`config.mk`:
```
export PLATFORM = ihp-sg13g2
export DESIGN_NAME = idma_stream_id_tracker
export DESIGN_NICKNAME = d
export VERILOG_FILES = /design/src/rtl/idma_stream_id_tracker_pkg.sv /design/src/rtl/idma_stream_id_tracker_fifo.sv /design/src/rtl/idma_stream_id_tracker.sv
export SDC_FILE = /design/constraint.sdc
export NUM_CORES = 1
export LEC_CHECK = 0
export BUFFER_PORTS_ARGS = -buffer_cell sg13g2_buf_2
export CORE_UTILIZATION = 40
export CTS_BUF_LIST = sg13g2_buf_8 sg13g2_buf_16
export DETAILED_ROUTE_END_ITERATION = 16
export PLACE_DENSITY = 0.69
export SKIP_CTS_REPAIR_TIMING = 1
export SYNTH_ARGS = -nofsm -noshare
export SYNTH_HDL_FRONTEND = slang
export SYNTH_HIERARCHICAL = 1
export SYNTH_SLANG_ARGS = --single-unit
```
`constraint.sdc`:
```
create_clock -name clk_i -period 3.7 [get_ports clk_i]
set_clock_uncertainty 0.05 [all_clocks]
set_input_delay 0.37 -clock clk_i [delete_from_list [all_inputs] [get_ports clk_i]]
set_output_delay 0.37 -clock clk_i [all_outputs]
set_load 0.01 [all_outputs]
```
`src/rtl/idma_stream_id_tracker_pkg.sv`:
```
// ============================================================================
// Module   : idma_stream_id_tracker_pkg
// Purpose  : Shared helpers for the per-stream transfer-ID tracker.
// Revision : 1.0 - initial release
// ============================================================================
`default_nettype none

package idma_stream_id_tracker_pkg;

  localparam int unsigned MaxStreams = 16;

  // Index width that stays at least one bit wide for a single-entry range.
  function automatic int unsigned idx_width(input int unsigned num);
    return (num > 1) ? $clog2(num) : 1;
  endfunction

endpackage

`default_nettype wire

```
`src/rtl/idma_stream_id_tracker_fifo.sv`:
```
// ============================================================================
// Module   : idma_stream_id_tracker_fifo
// Purpose  : Registered-output in-order FIFO with active-low async reset.
// Revision : 1.0 - initial release
// ============================================================================
`default_nettype none

module idma_stream_id_tracker_fifo #(
  parameter int unsigned DATA_WIDTH = 1,
  parameter int unsigned DEPTH      = 8
) (
  input  logic                  clk_i,
  input  logic                  rst_ni,
  input  logic                  flush_i,
  input  logic                  push_i,
  input  logic [DATA_WIDTH-1:0] data_i,
  input  logic                  pop_i,
  output logic [DATA_WIDTH-1:0] data_o,
  output logic                  full_o,
  output logic                  empty_o
);

  localparam int unsigned AddrWidth = (DEPTH > 1) ? $clog2(DEPTH) : 1;
  localparam int unsigned CntWidth  = $clog2(DEPTH + 1);
  localparam logic [AddrWidth-1:0] LastAddr = AddrWidth'(DEPTH - 1);

  logic [DATA_WIDTH-1:0] mem_q [DEPTH];
  logic [AddrWidth-1:0]  wr_ptr_q, rd_ptr_q;
  logic [CntWidth-1:0]   cnt_q;
  logic                  push_ok, pop_ok;

  assign full_o  = (cnt_q == CntWidth'(DEPTH));
  assign empty_o = (cnt_q == '0);
  assign push_ok = push_i & ~full_o;
  assign pop_ok  = pop_i & ~empty_o;
  assign data_o  = mem_q[rd_ptr_q];

  // Storage carries no reset; validity is tracked solely by cnt_q.
  always_ff @(posedge clk_i) begin
    if (push_ok) mem_q[wr_ptr_q] <= data_i;
  end

  always_ff @(posedge clk_i or negedge rst_ni) begin
    if (!rst_ni) begin
      wr_ptr_q <= '0;
      rd_ptr_q <= '0;
      cnt_q    <= '0;
    end else if (flush_i) begin
      wr_ptr_q <= '0;
      rd_ptr_q <= '0;
      cnt_q    <= '0;
    end else begin
      if (push_ok) wr_ptr_q <= (wr_ptr_q == LastAddr) ? '0 : wr_ptr_q + AddrWidth'(1);
      if (pop_ok)  rd_ptr_q <= (rd_ptr_q == LastAddr) ? '0 : rd_ptr_q + AddrWidth'(1);
      case ({push_ok, pop_ok})
        2'b10:   cnt_q <= cnt_q + CntWidth'(1);
        2'b01:   cnt_q <= cnt_q - CntWidth'(1);
        default: cnt_q <= cnt_q;
      endcase
    end
  end

endmodule

`default_nettype wire

```
`src/rtl/idma_stream_id_tracker.sv`:
```
// ============================================================================
// Module   : idma_stream_id_tracker
// Purpose  : Per-stream transfer-ID issuer and in-order completion tracker.
//            Optional sticky error flag: IDMA_STREAM_ID_TRACKER_ERR_EN.
// Revision : 1.0 - initial release
// ============================================================================
`default_nettype none

module idma_stream_id_tracker
  import idma_stream_id_tracker_pkg::*;
#(
  parameter int unsigned NumStreams     = 1,
  parameter int unsigned IdCounterWidth = 32,
  parameter int unsigned MaxOutstanding = 8,
  parameter int unsigned StreamWidth    = idx_width(NumStreams),
  parameter int unsigned OutCntWidth    = $clog2(MaxOutstanding + 1),
  parameter type         dma_req_t      = logic
) (
  input  logic                                 clk_i,
  input  logic                                 rst_i,
  input  dma_req_t                             req_i,
  input  logic                                 req_valid_i,
  output logic                                 req_ready_o,
  input  logic [StreamWidth-1:0]               stream_idx_i,
  output logic [IdCounterWidth-1:0]            next_id_o,
  output dma_req_t                             req_o,
  output logic                                 req_valid_o,
  input  logic                                 req_ready_i,
  input  logic                                 rsp_valid_i,
  output logic                                 rsp_ready_o,
  output logic [NumStreams*IdCounterWidth-1:0] done_id_o,
  output logic [NumStreams-1:0]                busy_o,
  output logic                                 err_o
);

  typedef logic [StreamWidth-1:0]    stream_t;
  typedef logic [IdCounterWidth-1:0] cnt_width_t;
  typedef logic [OutCntWidth-1:0]    out_cnt_t;

  localparam stream_t LastStream = stream_t'(NumStreams - 1);

  cnt_width_t issue_cnt_q [NumStreams];
  cnt_width_t issue_cnt_d [NumStreams];
  cnt_width_t done_id_q   [NumStreams];
  cnt_width_t done_id_d   [NumStreams];
  out_cnt_t   out_cnt_q   [NumStreams];
  out_cnt_t   out_cnt_d   [NumStreams];

  stream_t stream_sel, fifo_head;
  logic    fifo_full, fifo_empty, accept, complete;

  // Out-of-range requests are still forwarded but accounted to the last stream.
  assign stream_sel  = (stream_idx_i > LastStream) ? LastStream : stream_idx_i;

  assign req_o       = req_i;
  assign req_valid_o = req_valid_i & ~fifo_full & ~rst_i;
  assign req_ready_o = req_ready_i & ~fifo_full;
  assign rsp_ready_o = 1'b1;
  assign accept      = req_valid_i & req_ready_o;
  assign complete    = rsp_valid_i & ~fifo_empty;
  assign next_id_o   = issue_cnt_q[stream_sel];

  idma_stream_id_tracker_fifo #(
    .DATA_WIDTH (StreamWidth),
    .DEPTH      (MaxOutstanding)
  ) i_fifo (
    .clk_i   (clk_i),
    .rst_ni  (~rst_i),
    .flush_i (1'b0),
    .push_i  (accept),
    .data_i  (stream_sel),
    .pop_i   (complete),
    .data_o  (fifo_head),
    .full_o  (fifo_full),
    .empty_o (fifo_empty)
  );

  always_comb begin
    issue_cnt_d = issue_cnt_q;
    done_id_d   = done_id_q;
    out_cnt_d   = out_cnt_q;
    if (accept)   issue_cnt_d[stream_sel] = issue_cnt_q[stream_sel] + cnt_width_t'(1);
    if (complete) done_id_d[fifo_head]    = done_id_q[fifo_head] + cnt_width_t'(1);
    for (int k = 0; k < NumStreams; k++) begin
      // A matching issue and retire in one cycle leave the count untouched.
      case ({accept && (stream_sel == stream_t'(k)), complete && (fifo_head == stream_t'(k))})
        2'b10:   out_cnt_d[k] = out_cnt_q[k] + out_cnt_t'(1);
        2'b01:   out_cnt_d[k] = out_cnt_q[k] - out_cnt_t'(1);
        default: out_cnt_d[k] = out_cnt_q[k];
      endcase
    end
  end

  always_ff @(posedge clk_i or posedge rst_i) begin
    if (rst_i) begin
      for (int k = 0; k < NumStreams; k++) begin
        issue_cnt_q[k] <= cnt_width_t'(1);
        done_id_q[k]   <= '0;
        out_cnt_q[k]   <= '0;
      end
    end else begin
      issue_cnt_q <= issue_cnt_d;
      done_id_q   <= done_id_d;
      out_cnt_q   <= out_cnt_d;
    end
  end

  for (genvar g = 0; g < NumStreams; g++) begin : g_stream
    assign done_id_o[g*IdCounterWidth +: IdCounterWidth] = done_id_q[g];
    assign busy_o[g] = (out_cnt_q[g] != '0);
  end

`ifdef IDMA_STREAM_ID_TRACKER_ERR_EN
  logic err_q;

  always_ff @(posedge clk_i or posedge rst_i) begin
    if (rst_i) begin
      err_q <= 1'b0;
    end else if (rsp_valid_i && fifo_empty) begin
      err_q <= 1'b1;
    end
  end

  assign err_o = err_q;
`else
  assign err_o = 1'b0;
`endif

endmodule

`default_nettype wire

```
`ihp-sg13g2_excerpts/config.mk`:
```
# From ihp-sg13g2/config.mk (excerpt)
# The design's config.mk overrides what is set with ?=.
export DONT_USE_CELLS += \
sg13g2_lgcp_1 \
sg13g2_sighold \
sg13g2_slgcp_1 \
sg13g2_dfrbp_2
export IO_PLACER_V ?= Metal2
export IO_PLACER_H ?= Metal3
export CORE_MARGIN ?= 17.5
export PLACE_DENSITY ?= 0.65
export MIN_ROUTING_LAYER    ?= Metal2
export MAX_ROUTING_LAYER    ?= Metal5
```
`ihp-sg13g2_excerpts/tech.lef`:
```
# From ihp-sg13g2/lef/sg13g2_tech.lef (excerpt)
LAYER Metal1
  TYPE ROUTING ;
  DIRECTION HORIZONTAL ;
  PITCH 0.42 ;
  WIDTH 0.16 ;
END Metal1
LAYER Metal2
  TYPE ROUTING ;
  DIRECTION VERTICAL ;
  PITCH 0.48 ;
  WIDTH 0.20 ;
END Metal2
LAYER Metal3
  TYPE ROUTING ;
  DIRECTION HORIZONTAL ;
  PITCH 0.42 ;
  WIDTH 0.20 ;
END Metal3
LAYER Metal4
  TYPE ROUTING ;
  DIRECTION VERTICAL ;
  PITCH 0.48 ;
  WIDTH 0.20 ;
END Metal4
LAYER Metal5
  TYPE ROUTING ;
  DIRECTION HORIZONTAL ;
  PITCH 0.42 ;
  WIDTH 0.20 ;
END Metal5
# From ihp-sg13g2/lef/sg13g2_stdcell.lef (excerpt)
SITE CoreSite
  CLASS CORE ;
  SIZE 0.48 BY 3.78 ;
END CoreSite
```
`ihp-sg13g2_excerpts/setRC.tcl`:
```
# From ihp-sg13g2/setRC.tcl (excerpt)
# kohm/um and pF/um, for estimates until the routed wires are extracted.
set_layer_rc -layer Metal2 -resistance 2.53519E-03 -capacitance 1.69121E-04
set_layer_rc -layer Metal3 -resistance 1.54329E-03 -capacitance 1.82832E-04
set_layer_rc -layer Metal4 -resistance 6.31424E-04 -capacitance 1.66454E-04
set_layer_rc -layer Metal5 -resistance 6.84051E-04 -capacitance 8.57431E-05
set_wire_rc -signal -resistance 2.07259E-03 -capacitance 1.73072E-04
set_wire_rc -clock -resistance 2.48603E-03 -capacitance 1.44812E-04
```
`ihp-sg13g2_excerpts/cells.lib`:
```
/* Parts of the Liberty data used for synthesis and timing (excerpt, values as in the source).
   Cells: for some kinds of gate, the type with the most instances after synthesis of the first run.
   Some cells of the worst setup path after synthesis of the first run are included. Some of that
   path's arcs have their delay table, with only the index points near the path's slews and loads.
   Of an arc's conditions, only those that set its delay on the path are kept. Other cells,
   attributes and tables are omitted. */
/* ihp-sg13g2/lib/sg13g2_stdcell_typ_1p20V_25C.lib */
library (sg13g2_stdcell_typ_1p20V_25C) {
  delay_model : table_lookup;
  capacitive_load_unit (1,pf);
  leakage_power_unit : "1pW";
  time_unit : "1ns";
  voltage_unit : "1V";
  nom_temperature : 25;
  nom_voltage : 1.2;
  operating_conditions (sg13g2_stdcell_typ_1p20V_25C) {
    process : 1;
    temperature : 25;
    voltage : 1.2;
  }
  lu_table_template (TIMING_DELAY_7x7ds1) {
    variable_1 : input_net_transition;
    variable_2 : total_output_net_capacitance;
  }
  cell (sg13g2_dfrbpq_1) {
    area : 48.9888;
    cell_leakage_power : 510.516;
    pin (Q) {
      direction : "output";
      function : "IQ";
      timing () {
        related_pin : "CLK";
        timing_sense : non_unate;
        timing_type : rising_edge;
        cell_rise (TIMING_DELAY_7x7ds1) {
          index_1 ("0.0186, 0.0966, 0.174");
          index_2 ("0.0234, 0.039, 0.0648");
          values ( \
            "0.221556, 0.264872, 0.336742", \
            "0.259702, 0.303134, 0.374646", \
            "0.28525, 0.328671, 0.400172" \
          );
        }
      }
    }
    pin (CLK) {
      direction : "input";
      capacitance : 0.00276968;
    }
    pin (D) {
      direction : "input";
      capacitance : 0.00141962;
    }
    pin (RESET_B) {
      direction : "input";
      capacitance : 0.00508666;
    }
    ff (IQ,IQN) {
      clear : "RESET_B'";
      clocked_on : "CLK";
      next_state : "D";
    }
  }
  cell (sg13g2_inv_1) {
    area : 5.4432;
    cell_leakage_power : 63.0032;
    pin (Y) {
      direction : "output";
      function : "!(A)";
    }
    pin (A) {
      direction : "input";
      capacitance : 0.00286745;
    }
  }
  cell (sg13g2_mux2_1) {
    area : 18.144;
    pin (X) {
      direction : "output";
      function : "(!S*A0)+(S*A1)";
      timing () {
        related_pin : "A1";
        timing_sense : positive_unate;
        timing_type : combinational;
        cell_fall (TIMING_DELAY_7x7ds1) {
          index_1 ("0.0186, 0.0966");
          index_2 ("0.001, 0.0234, 0.039");
          values ( \
            "0.0969935, 0.171768, 0.209285", \
            "0.128675, 0.204437, 0.242149" \
          );
        }
      }
    }
    pin (A0) {
      direction : "input";
      capacitance : 0.00278055;
    }
    pin (A1) {
      direction : "input";
      capacitance : 0.00288461;
    }
    pin (S) {
      direction : "input";
      capacitance : 0.00505031;
    }
  }
  cell (sg13g2_nand3_1) {
    area : 9.072;
    cell_leakage_power : 87.1848;
    pin (Y) {
      direction : "output";
      function : "!(A*B*C)";
    }
    pin (A) {
      direction : "input";
      capacitance : 0.00287977;
    }
    pin (B) {
      direction : "input";
      capacitance : 0.00300949;
    }
    pin (C) {
      direction : "input";
      capacitance : 0.00297917;
    }
  }
  cell (sg13g2_nand4_1) {
    area : 10.8864;
    pin (Y) {
      direction : "output";
      function : "!(A*B*C*D)";
      timing () {
        related_pin : "C";
        timing_sense : negative_unate;
        timing_type : combinational;
        cell_fall (TIMING_DELAY_7x7ds1) {
          index_1 ("0.0966, 0.174, 0.3294");
          index_2 ("0.001, 0.0234, 0.039");
          values ( \
            "0.10484, 0.287102, 0.410026", \
            "0.122763, 0.31317, 0.436788", \
            "0.149237, 0.359991, 0.487556" \
          );
        }
      }
    }
    pin (A) {
      direction : "input";
      capacitance : 0.00287103;
    }
    pin (B) {
      direction : "input";
      capacitance : 0.00301034;
    }
    pin (C) {
      direction : "input";
      capacitance : 0.00302907;
    }
    pin (D) {
      direction : "input";
      capacitance : 0.00299934;
    }
  }
  cell (sg13g2_nor2_1) {
    area : 7.2576;
    cell_leakage_power : 82.9235;
    pin (Y) {
      direction : "output";
      function : "!(A+B)";
    }
    pin (A) {
      direction : "input";
      capacitance : 0.00304068;
    }
    pin (B) {
      direction : "input";
      capacitance : 0.00291906;
    }
  }
  cell (sg13g2_nor4_2) {
    area : 21.7728;
    pin (Y) {
      direction : "output";
      function : "!(A+B+C+D)";
      timing () {
        related_pin : "A";
        timing_sense : negative_unate;
        timing_type : combinational;
        cell_rise (TIMING_DELAY_7x7ds1) {
          index_1 ("0.0966, 0.174");
          index_2 ("0.001, 0.0468");
          values ( \
            "0.13666, 0.41212", \
            "0.153314, 0.431654" \
          );
        }
      }
    }
    pin (A) {
      direction : "input";
      capacitance : 0.00575888;
    }
    pin (B) {
      direction : "input";
      capacitance : 0.00571716;
    }
    pin (C) {
      direction : "input";
      capacitance : 0.00567206;
    }
    pin (D) {
      direction : "input";
      capacitance : 0.00553397;
    }
  }
  cell (sg13g2_xnor2_1) {
    area : 14.5152;
    cell_leakage_power : 194.767;
    pin (Y) {
      direction : "output";
      function : "!(A^B)";
      timing () {
        related_pin : "B";
        timing_sense : positive_unate;
        timing_type : combinational;
        when : "A";
        cell_fall (TIMING_DELAY_7x7ds1) {
          index_1 ("0.0966, 0.174");
          index_2 ("0.001, 0.0234, 0.039");
          values ( \
            "0.103958, 0.197621, 0.261463", \
            "0.124748, 0.219568, 0.283388" \
          );
        }
      }
    }
    pin (A) {
      direction : "input";
      capacitance : 0.00562179;
    }
    pin (B) {
      direction : "input";
      capacitance : 0.00508831;
    }
  }
}
```
The excerpt's cells in the synthesized netlist of the first run

Instances and area:

| cell                          | number | area (um^2) |
|---|---|---|
| dfrbpq_1                      | 86     | 4213.0 |
| xnor2_1                       | 54     | 783.8 |
| nand3_1                       | 28     | 254.0 |
| nand4_1                       | 24     | 261.3 |
| inv_1                         | 19     | 103.4 |
| nor2_1                        | 17     | 123.4 |
| mux2_1                        | 9      | 163.3 |
| nor4_2                        | 1      | 21.8 |
| types not in the excerpt (25) | 139    | 1511.4 |
| total                         | 377    | 7435.4 |

Cell delays on the worst setup path before layout of the first run

No wires, ideal clock.

Kind: flip-flop to flip-flop
Clock arrival at the launching flip-flop: 0.0000 ns

Arc by arc:

| cell     | pins   | transitions | input transition (ns) | fanout | load (pF) | cell delay (ns) |
|---|---|---|---|---|---|---|
| dfrbpq_1 | CLK->Q | rise->rise  | 0.0000                | 3      | 0.0255    | 0.2182 |
| mux4_1   | S0->X  | rise->fall  | 0.1114                | 1      | 0.0028    | 0.2459 |
| mux2_1   | A1->X  | fall->fall  | 0.0385                | 2      | 0.0083    | 0.1296 |
| nor2b_2  | A->Y   | fall->rise  | 0.0505                | 6      | 0.0187    | 0.0942 |
| nand4_1  | C->Y   | rise->fall  | 0.0981                | 2      | 0.0109    | 0.1857 |
| nor4_2   | A->Y   | fall->rise  | 0.1605                | 9      | 0.0300    | 0.3265 |
| nand4_1  | D->Y   | rise->fall  | 0.3114                | 1      | 0.0051    | 0.1858 |
| xnor2_1  | B->Y   | fall->fall  | 0.1118                | 1      | 0.0014    | 0.1098 |

Arrival: 1.4957 ns
Data required time: 3.5267 ns
Setup slack: 2.0310 ns

==> metrics, run 1 <==
Worst Hold Class=reg -> reg; Mean Syn Cell Area=19.7 um2; Die W=171 um; Cell Area, Placed=around 8000 um2; failing checks=fanout limit; Metal4 wire len=63 um; CTS tree=built; worst skew pair latency=0.29 ns; layout overhead on the synthesized area=21.2%; Post-Syn Instances=approximately 380; largest net degree at the start of global routing=17; die area=29400 um2; Area contributors post-synth=dfrbpq_1 (57%), xnor2_1 (11%), xor2_1 (3.7%), nand4_1 (3.5%), nand3_1 (3.4%); final wirelength=between 10000 and 15000 um; CTS HTree Levels=4; DRT iter0 DRCs=150; num rows=35; Static Leak=between 0.6 and 0.7 uW; DRC Markers=0; total track usage=5.74%; commonest cells in the netlist=dfrbpq_1 (86), xnor2_1 (54), nand3_1 (28); WL Metal2=6800 um; vias=2877; top-level I/O count=77; via count of the first global-routing pass=~3000; Metal3 routed WL=5110 um; Yosys cell types=33; final setup violation count=0; number of buffers added on ports=71; CP arrival=between 2 and 2.5 ns; RSZ-0062 raised after global routing=no; CP Buf/Inv Count=1; max-fanout violation count=1; most numerous cell in the Yosys netlist=dfrbpq_1; iteration count of the initial detailed-routing pass=4; grt total ovfl=0; Slew Limit Fails=0; setup tns final=0 ns; CP max-delay cell=nand4_1; Worst Setup End Kind=flip-flop; final antenna-violating net count=0; fraction of layout cells with a size suffix above 1=18.2%; Max FO, Critical Path=8; Power Density=roughly 280 nW/um2; Slew @ Worst Pin=0.498 ns; # nets final=498; kind of critical path=reg -> reg; Crit path max-delay family=simple AND/OR/NAND/NOR gates; Max Freq=496 MHz; Die Ht=171 um; n_diodes=0; Via density=5.77; Reg clk slew, reported paths=0.03 ns; max_cap viols=0; maximum vdd drop=2.71 mV; Yosys top cell by area=dfrbpq_1; FF-to-FF path depth=8; Worst Hold Depth=1; part of the cycle the worst path needs=54.5%; Fin. Hold Viols=0; WP depth=8; core region area=between 15000 and 20000 um2; # Taps=0; post-route minimum period=2.02 ns; post-synth top area share=56.7%; status=complete, but fails checks; max_slew headroom=between 80% and 90%; Clock Tree Buf Depth=2; Max stage delay on crit path=0.45 ns; final instance area=9010 um2; Synth Warn #=4; sequential area share after synthesis=56.7%; Req. time, crit path=3.82 ns; flops & latches, synth=86; # clock sinks=86; CTS Buf Count=17; global-route wire length before repair=19200 um; root buf cell=buf_8; Fin Hold WS=approximately 0.23 ns; GP Congestion=0.500; total power=2510 uW; Post-Syn Area=7440 um2; hpwl dp=9040 um; Main synth FF type=dfrbpq_1; CP Cell Sequence=nand2b_1 > nor2_1 > nor2b_1 > nand4_1 > nor2b_1 > buf_1 > nand4_1 > xnor2_1; WL/cell=24.0 um; Initial Util=41.4%; initial antenna violation count=0; CP Launch Type=flip-flop
cells in the final DEF (no fill, tap or decap), types with 8 or more instances in the layout:
cell type / count
mux2_1: 9
inv_1: 29
nor2_1: 17
buf_2: 71
tielo: 10
xnor2_1: 54
nand3_1: 28
a21oi_1: 8
nand4_1: 24
nor4_1: 10
and2_1: 8
xor2_1: 19
and3_1: 8
nand2_1: 24
tiehi: 9
dfrbpq_1: 86
buf_1: 22
nor2b_1: 8
buf_16: 16
flip-flops by register name, indices dropped and copies added, names as in the netlist:
name / flops
issue_cnt_q: 32
i_fifo/mem_q: 8
out_cnt_q: 4
i_fifo/cnt_q: 4
i_fifo/wr_ptr_q: 3
done_id_o: 32
i_fifo/rd_ptr_q: 3
path summary, 6_finish.rpt:
kind | startpoint | to | slack (ns)
setup reg to reg | i_fifo/cnt_q[0]$_DFFE_PN0P_ | issue_cnt_q[30]$_DFFE_PP0P_ | 1.68
min in group asynchronous | rst_i | issue_cnt_q[5]$_DFFE_PP0P_ | 0.40
max in group asynchronous | rst_i | done_id_o[31]$_DFFE_PP0P_ | 2.27
hold reg to reg | issue_cnt_q[31]$_DFFE_PP0P_ | issue_cnt_q[31]$_DFFE_PP0P_ | 0.23
hold / removal | issue_cnt_q[31]$_DFFE_PP0P_ | issue_cnt_q[31]$_DFFE_PP0P_ | 0.23
setup / recovery | i_fifo/cnt_q[0]$_DFFE_PN0P_ | issue_cnt_q[30]$_DFFE_PP0P_ | 1.68
power breakdown:
| part | internal, uW | switching [uW] | total (uW) |
|---|---|---|---|
| registers | 1360 | 48.9 | 1410 |
| clock network | 654 | 295 | 950 |
| logic | 80.0 | 73.1 | 153 |
cell families (layout without fill, tap and decap cells):
| logic type | after synthesis | in the layout | share of synthesized area [%] |
|---|---|---|---|
| muxes | 11 | 11 | 3.22 |
| buffers and inverters | 33 | 139 | 3.34 |
| DFF | 86 | 86 | 56.7 |
| xor gates and xnor gates | 73 | 73 | 14.3 |
| AOI/OAI and AO/OA | 18 | 18 | 2.44 |
| and+or+nand+nor | 153 | 153 | 19.8 |
| other | 3 | 19 | 0.293 |
layout make-up:
| cell class | count | area, um2 |
|---|---|---|
| timing repair buffer | 93 | 804 |
| sequential | 86 | 4210 |
| clock buffer | 17 | 749 |
| inverter | 19 | 103 |
| fill | 1007 | 8960 |
| multi-input combinational | 255 | 2950 |
| tie | 19 | 138 |
| clock inverter | 10 | 54.4 |
layer usage:
layer	GRT usage, %	vias to the layer above	part of all wire, %
Metal5	0	-	0.17
Metal4	0	2	0.53
Metal3	8.94	17	43
Metal2	14.6	1276	57
Metal1	-	1582	-
per-stage QoR:
stage	setup slack (ns)	std cells	util [%]
after floorplan	1.72	393	-
after global placement	1.63	472	45.7
after detailed placement	1.62	472	45.7
after CTS	1.66	499	50.2
after global routing	1.44	499	50.2
final	1.68	499	50.2
(Power assumes the default switching activity.)
==> inputs of run 2 (changes only) <==
--- a/config.mk
+++ b/config.mk
@@ -5,11 +5,12 @@
 export SDC_FILE = /design/constraint.sdc
 export NUM_CORES = 1
 export LEC_CHECK = 0
+export ABC_AREA = 1
 export BUFFER_PORTS_ARGS = -buffer_cell sg13g2_buf_2
 export CORE_UTILIZATION = 40
 export CTS_BUF_LIST = sg13g2_buf_8 sg13g2_buf_16
 export DETAILED_ROUTE_END_ITERATION = 16
-export PLACE_DENSITY = 0.69
+export PLACE_DENSITY = 0.71
 export SKIP_CTS_REPAIR_TIMING = 1
 export SYNTH_ARGS = -nofsm -noshare
 export SYNTH_HDL_FRONTEND = slang
==> constraint.sdc (replaced) <==
create_clock -name clk_i -period 1.76 [get_ports clk_i]
set_clock_uncertainty 0.05 [all_clocks]
set_input_delay 0.176 -clock clk_i [delete_from_list [all_inputs] [get_ports clk_i]]
set_output_delay 0.176 -clock clk_i [all_outputs]
set_load 0.01 [all_outputs]
==> run 2 against run 1 <==
Effect of this change: the run ends with fanout limit, setup timing unresolved; register-to-register slack got worse by 1.7 ns; maximum frequency up 14%; sequential power grew 120%; die area is essentially flat; via count is 11% higher; synthesized cell count grew 16%; worst setup slack worse by 1.7 ns; critical path type unchanged; largest power group unchanged.
==> metrics, run 2 <==
status=complete, but fails checks; failing checks=fanout limit, setup timing; Max FO, Critical Path=3; Via density=just over 5; final wirelength=about 13000 um; worst slack, placed=-0.0500 ns; max_cap viols=0; post-synth top area share=56.7%; grt total ovfl=0; CP arrival=1.90 ns; WL/cell=~22 um; setup tns final=-0.0323 ns; Critical Path Most Common Cell=nor3_2; maximum vdd drop=8.84 mV; Worst Hold Depth=5; n_diodes=0; Die Ht=between 150 and 200 um; CP Launch Point=done_id_o[0]$_DFFE_PP0P_; Mean Syn Cell Area=16.9 um2; DRC Markers=0; via count of the first global-routing pass=3225; num rows=35; power share of the combinational group=between 10% and 20%; vias=3185; # nets final=612; final instance area=9590 um2; Initial Util=41.3%; Yosys cell types=27; Fin Hold WS=0.153 ns; CTS tree=built; RSZ-0062 raised after global routing=yes; Post-Syn Area=7430 um2; core region area=18000 um2; iteration count of the initial detailed-routing pass=4; Flop pwr share=51.5%; commonest non-fill, non-tap cell in the layout=dfrbpq_1; Max stage delay on crit path=about 0.19 ns; CP Buf/Inv Count=2; placed instance count=576; Static Leak=0.583 uW; CP max-delay cell=dfrbpq_2; CTS Buf Count=17; Synth Warn #=4; FF-to-FF path depth=14; max-fanout violation count=1; Clk network pwr share=33.3%; post-route minimum period=about 1.8 ns; RR Startpoint=done_id_o[0]$_DFFE_PP0P_; fraction of layout cells with a size suffix above 1=25.4%; Yosys top cell by area=dfrbpq_1; # clock sinks=between 80 and 90; Cell Area, Placed=8560 um2; largest net degree at the start of global routing=17; root buf cell=buf_8; Pint=4750 uW; Reg clk slew, reported paths=around 0.030 ns; most frequent cells in the layout=dfrbpq_1 (82), buf_2 (80), inv_1 (67), buf_1 (55), nand2_1 (51); RR Endpoint=done_id_o[31]$_DFFE_PP0P_; GP Congestion=0.519; worst skew pair latency=roughly 0.29 ns; hpwl dp=10000 um; max_slew headroom=89.9%; Post-Syn Instances=approximately 440; Req. time, crit path=between 1.5 and 2 ns; CTS HTree Levels=4; Slew Limit Fails=0; number of buffers added on ports=71; layout overhead on the synthesized area=29.1%; CP Launch Type=flip-flop; Area contributors post-synth=dfrbpq_1 (57%), xnor2_1 (8.4%), nand2_1 (6.1%), inv_1 (4.5%), nor2_1 (3.9%); Cell Count, Final, Fillers Out=613; Clock Tree Buf Depth=2; FF-to-FF setup slack=-0.01 ns; global-route wire length before repair=about 20000 um; total track usage=6.10%; Crit path max-delay family=simple AND/OR/NAND/NOR gates; Power Density=626 nW/um2; NetSw=roughly 1300 uW; die area=29300 um2; Worst Setup End Kind=flip-flop; initial antenna violation count=0; Fin. Hold Viols=0; most numerous cell in the Yosys netlist=dfrbpq_1; flops & latches, synth=86; sequential area share after synthesis=56.7%; Main synth FF type=dfrbpq_1; Slew @ Worst Pin=0.253 ns; # Taps=0; Worst Hold Class=in -> reg; commonest cells in the netlist=dfrbpq_1 (86), inv_1 (62), nand2_1 (62); Die W=171 um; final antenna-violating net count=0; final setup violation count=3; Max Freq=roughly 560 MHz; switching part of the total=between 20% and 30%; Worst Hold Launch=req_valid_i; top-level I/O count=77; CP Cell Sequence=nand2_2 > nor2_2 > nand4_1 > nor3_2 > nand4_1 > nor3_2 > nand4_1 > buf_2 > nor3_2 > nand3_1 > buf_4 > nor3_2 > nor2b_1 > nor2_1; part of the cycle the worst path needs=101%; PnR worst setup slack=-0.0123 ns; worst hold endpoint=issue_cnt_q[1]$_DFFE_PP0P_; DRT iter0 DRCs=~150; kind of critical path=reg -> reg
[run 2: cell types whose count changed after synthesis, moves of 12 or more]
cell / previous run / this run
inv_1: 19 / 62
nand2_1: 24 / 62
nor2_1: 17 / 40
nand4_1: 24 / 5
o21ai_1: 6 / 22
nor3_1: 6 / 18
[run 2: per-stage QoR]
stage | power, uW | util [%]
2_1_floorplan | 3670 | -
3_3_place_gp | 3970 | 47.7
3_5_place_dp | 4010 | 47.7
4_1_cts | 6040 | 52.1
5_1_grt | 6270 | 53.3
6_report | 6010 | 53.3
[run 2: cell families after synthesis]
kind of cell / Yosys count / synth area share, %
and+or+nand+nor: 189 / 21.7
xor gates and xnor gates: 60 / 11.7
AOI/OAI and AO/OA: 32 / 4.15
muxes: 1 / 0.244
buffers and inverters: 68 / 5.13
other: 3 / 0.293
DFF: 86 / 56.7
[run 2: layer usage]
layer	vias to the layer above	GRT usage (%)	wire length, um
Metal1	1773	-	-
Metal2	1393	15.5	7500
Metal3	19	9.52	5600
Metal4	0	0	116
Metal5	-	0	0
[run 2: worst register-to-register path: cells and delay by family (launching register included)]
kind                   cells  stage delay, ns
buffers and inverters      2            0.23
and+or+nand+nor           12            1.19
DFF                        1            0.19
[run 2: cell type report]
class | count | area (um2)
tie | 19 | 138
inverter | 63 | 357
sequential | 86 | 4220
clock buffer | 17 | 749
clock inverter | 10 | 54.4
multi-input combinational | 282 | 2930
timing repair buffer | 136 | 1140
fill | 1001 | 8380
[run 2: power groups by stage]
| stage | logic (uW) | registers [uW] | clock network (uW) |
|---|---|---|---|
| 6_report | 913 | 3090 | 2000 |
| 5_1_grt | 1020 | 3110 | 2130 |
| 4_1_cts | 908 | 3090 | 2040 |
| 3_5_place_dp | 901 | 3110 | 0 |
| 3_3_place_gp | 862 | 3100 | 0 |
| 2_1_floorplan | 516 | 3160 | 0 |
[run 2: worst max-delay path by stage]
stage / to / slack [ns] / cells past startpoint
2_1_floorplan: done_id_o[22]$_DFFE_PP0P_ / -0.001 / 13
3_3_place_gp: issue_cnt_q[31]$_DFFE_PP0P_ / -0.01 / 17
3_5_place_dp: issue_cnt_q[9]$_DFFE_PP0P_ / -0.05 / 16
4_1_cts: issue_cnt_q[9]$_DFFE_PP0P_ / -0.07 / 16
5_1_grt: done_id_o[23]$_DFFE_PP0P_ / -0.19 / 14
6_report: done_id_o[31]$_DFFE_PP0P_ / -0.01 / 14
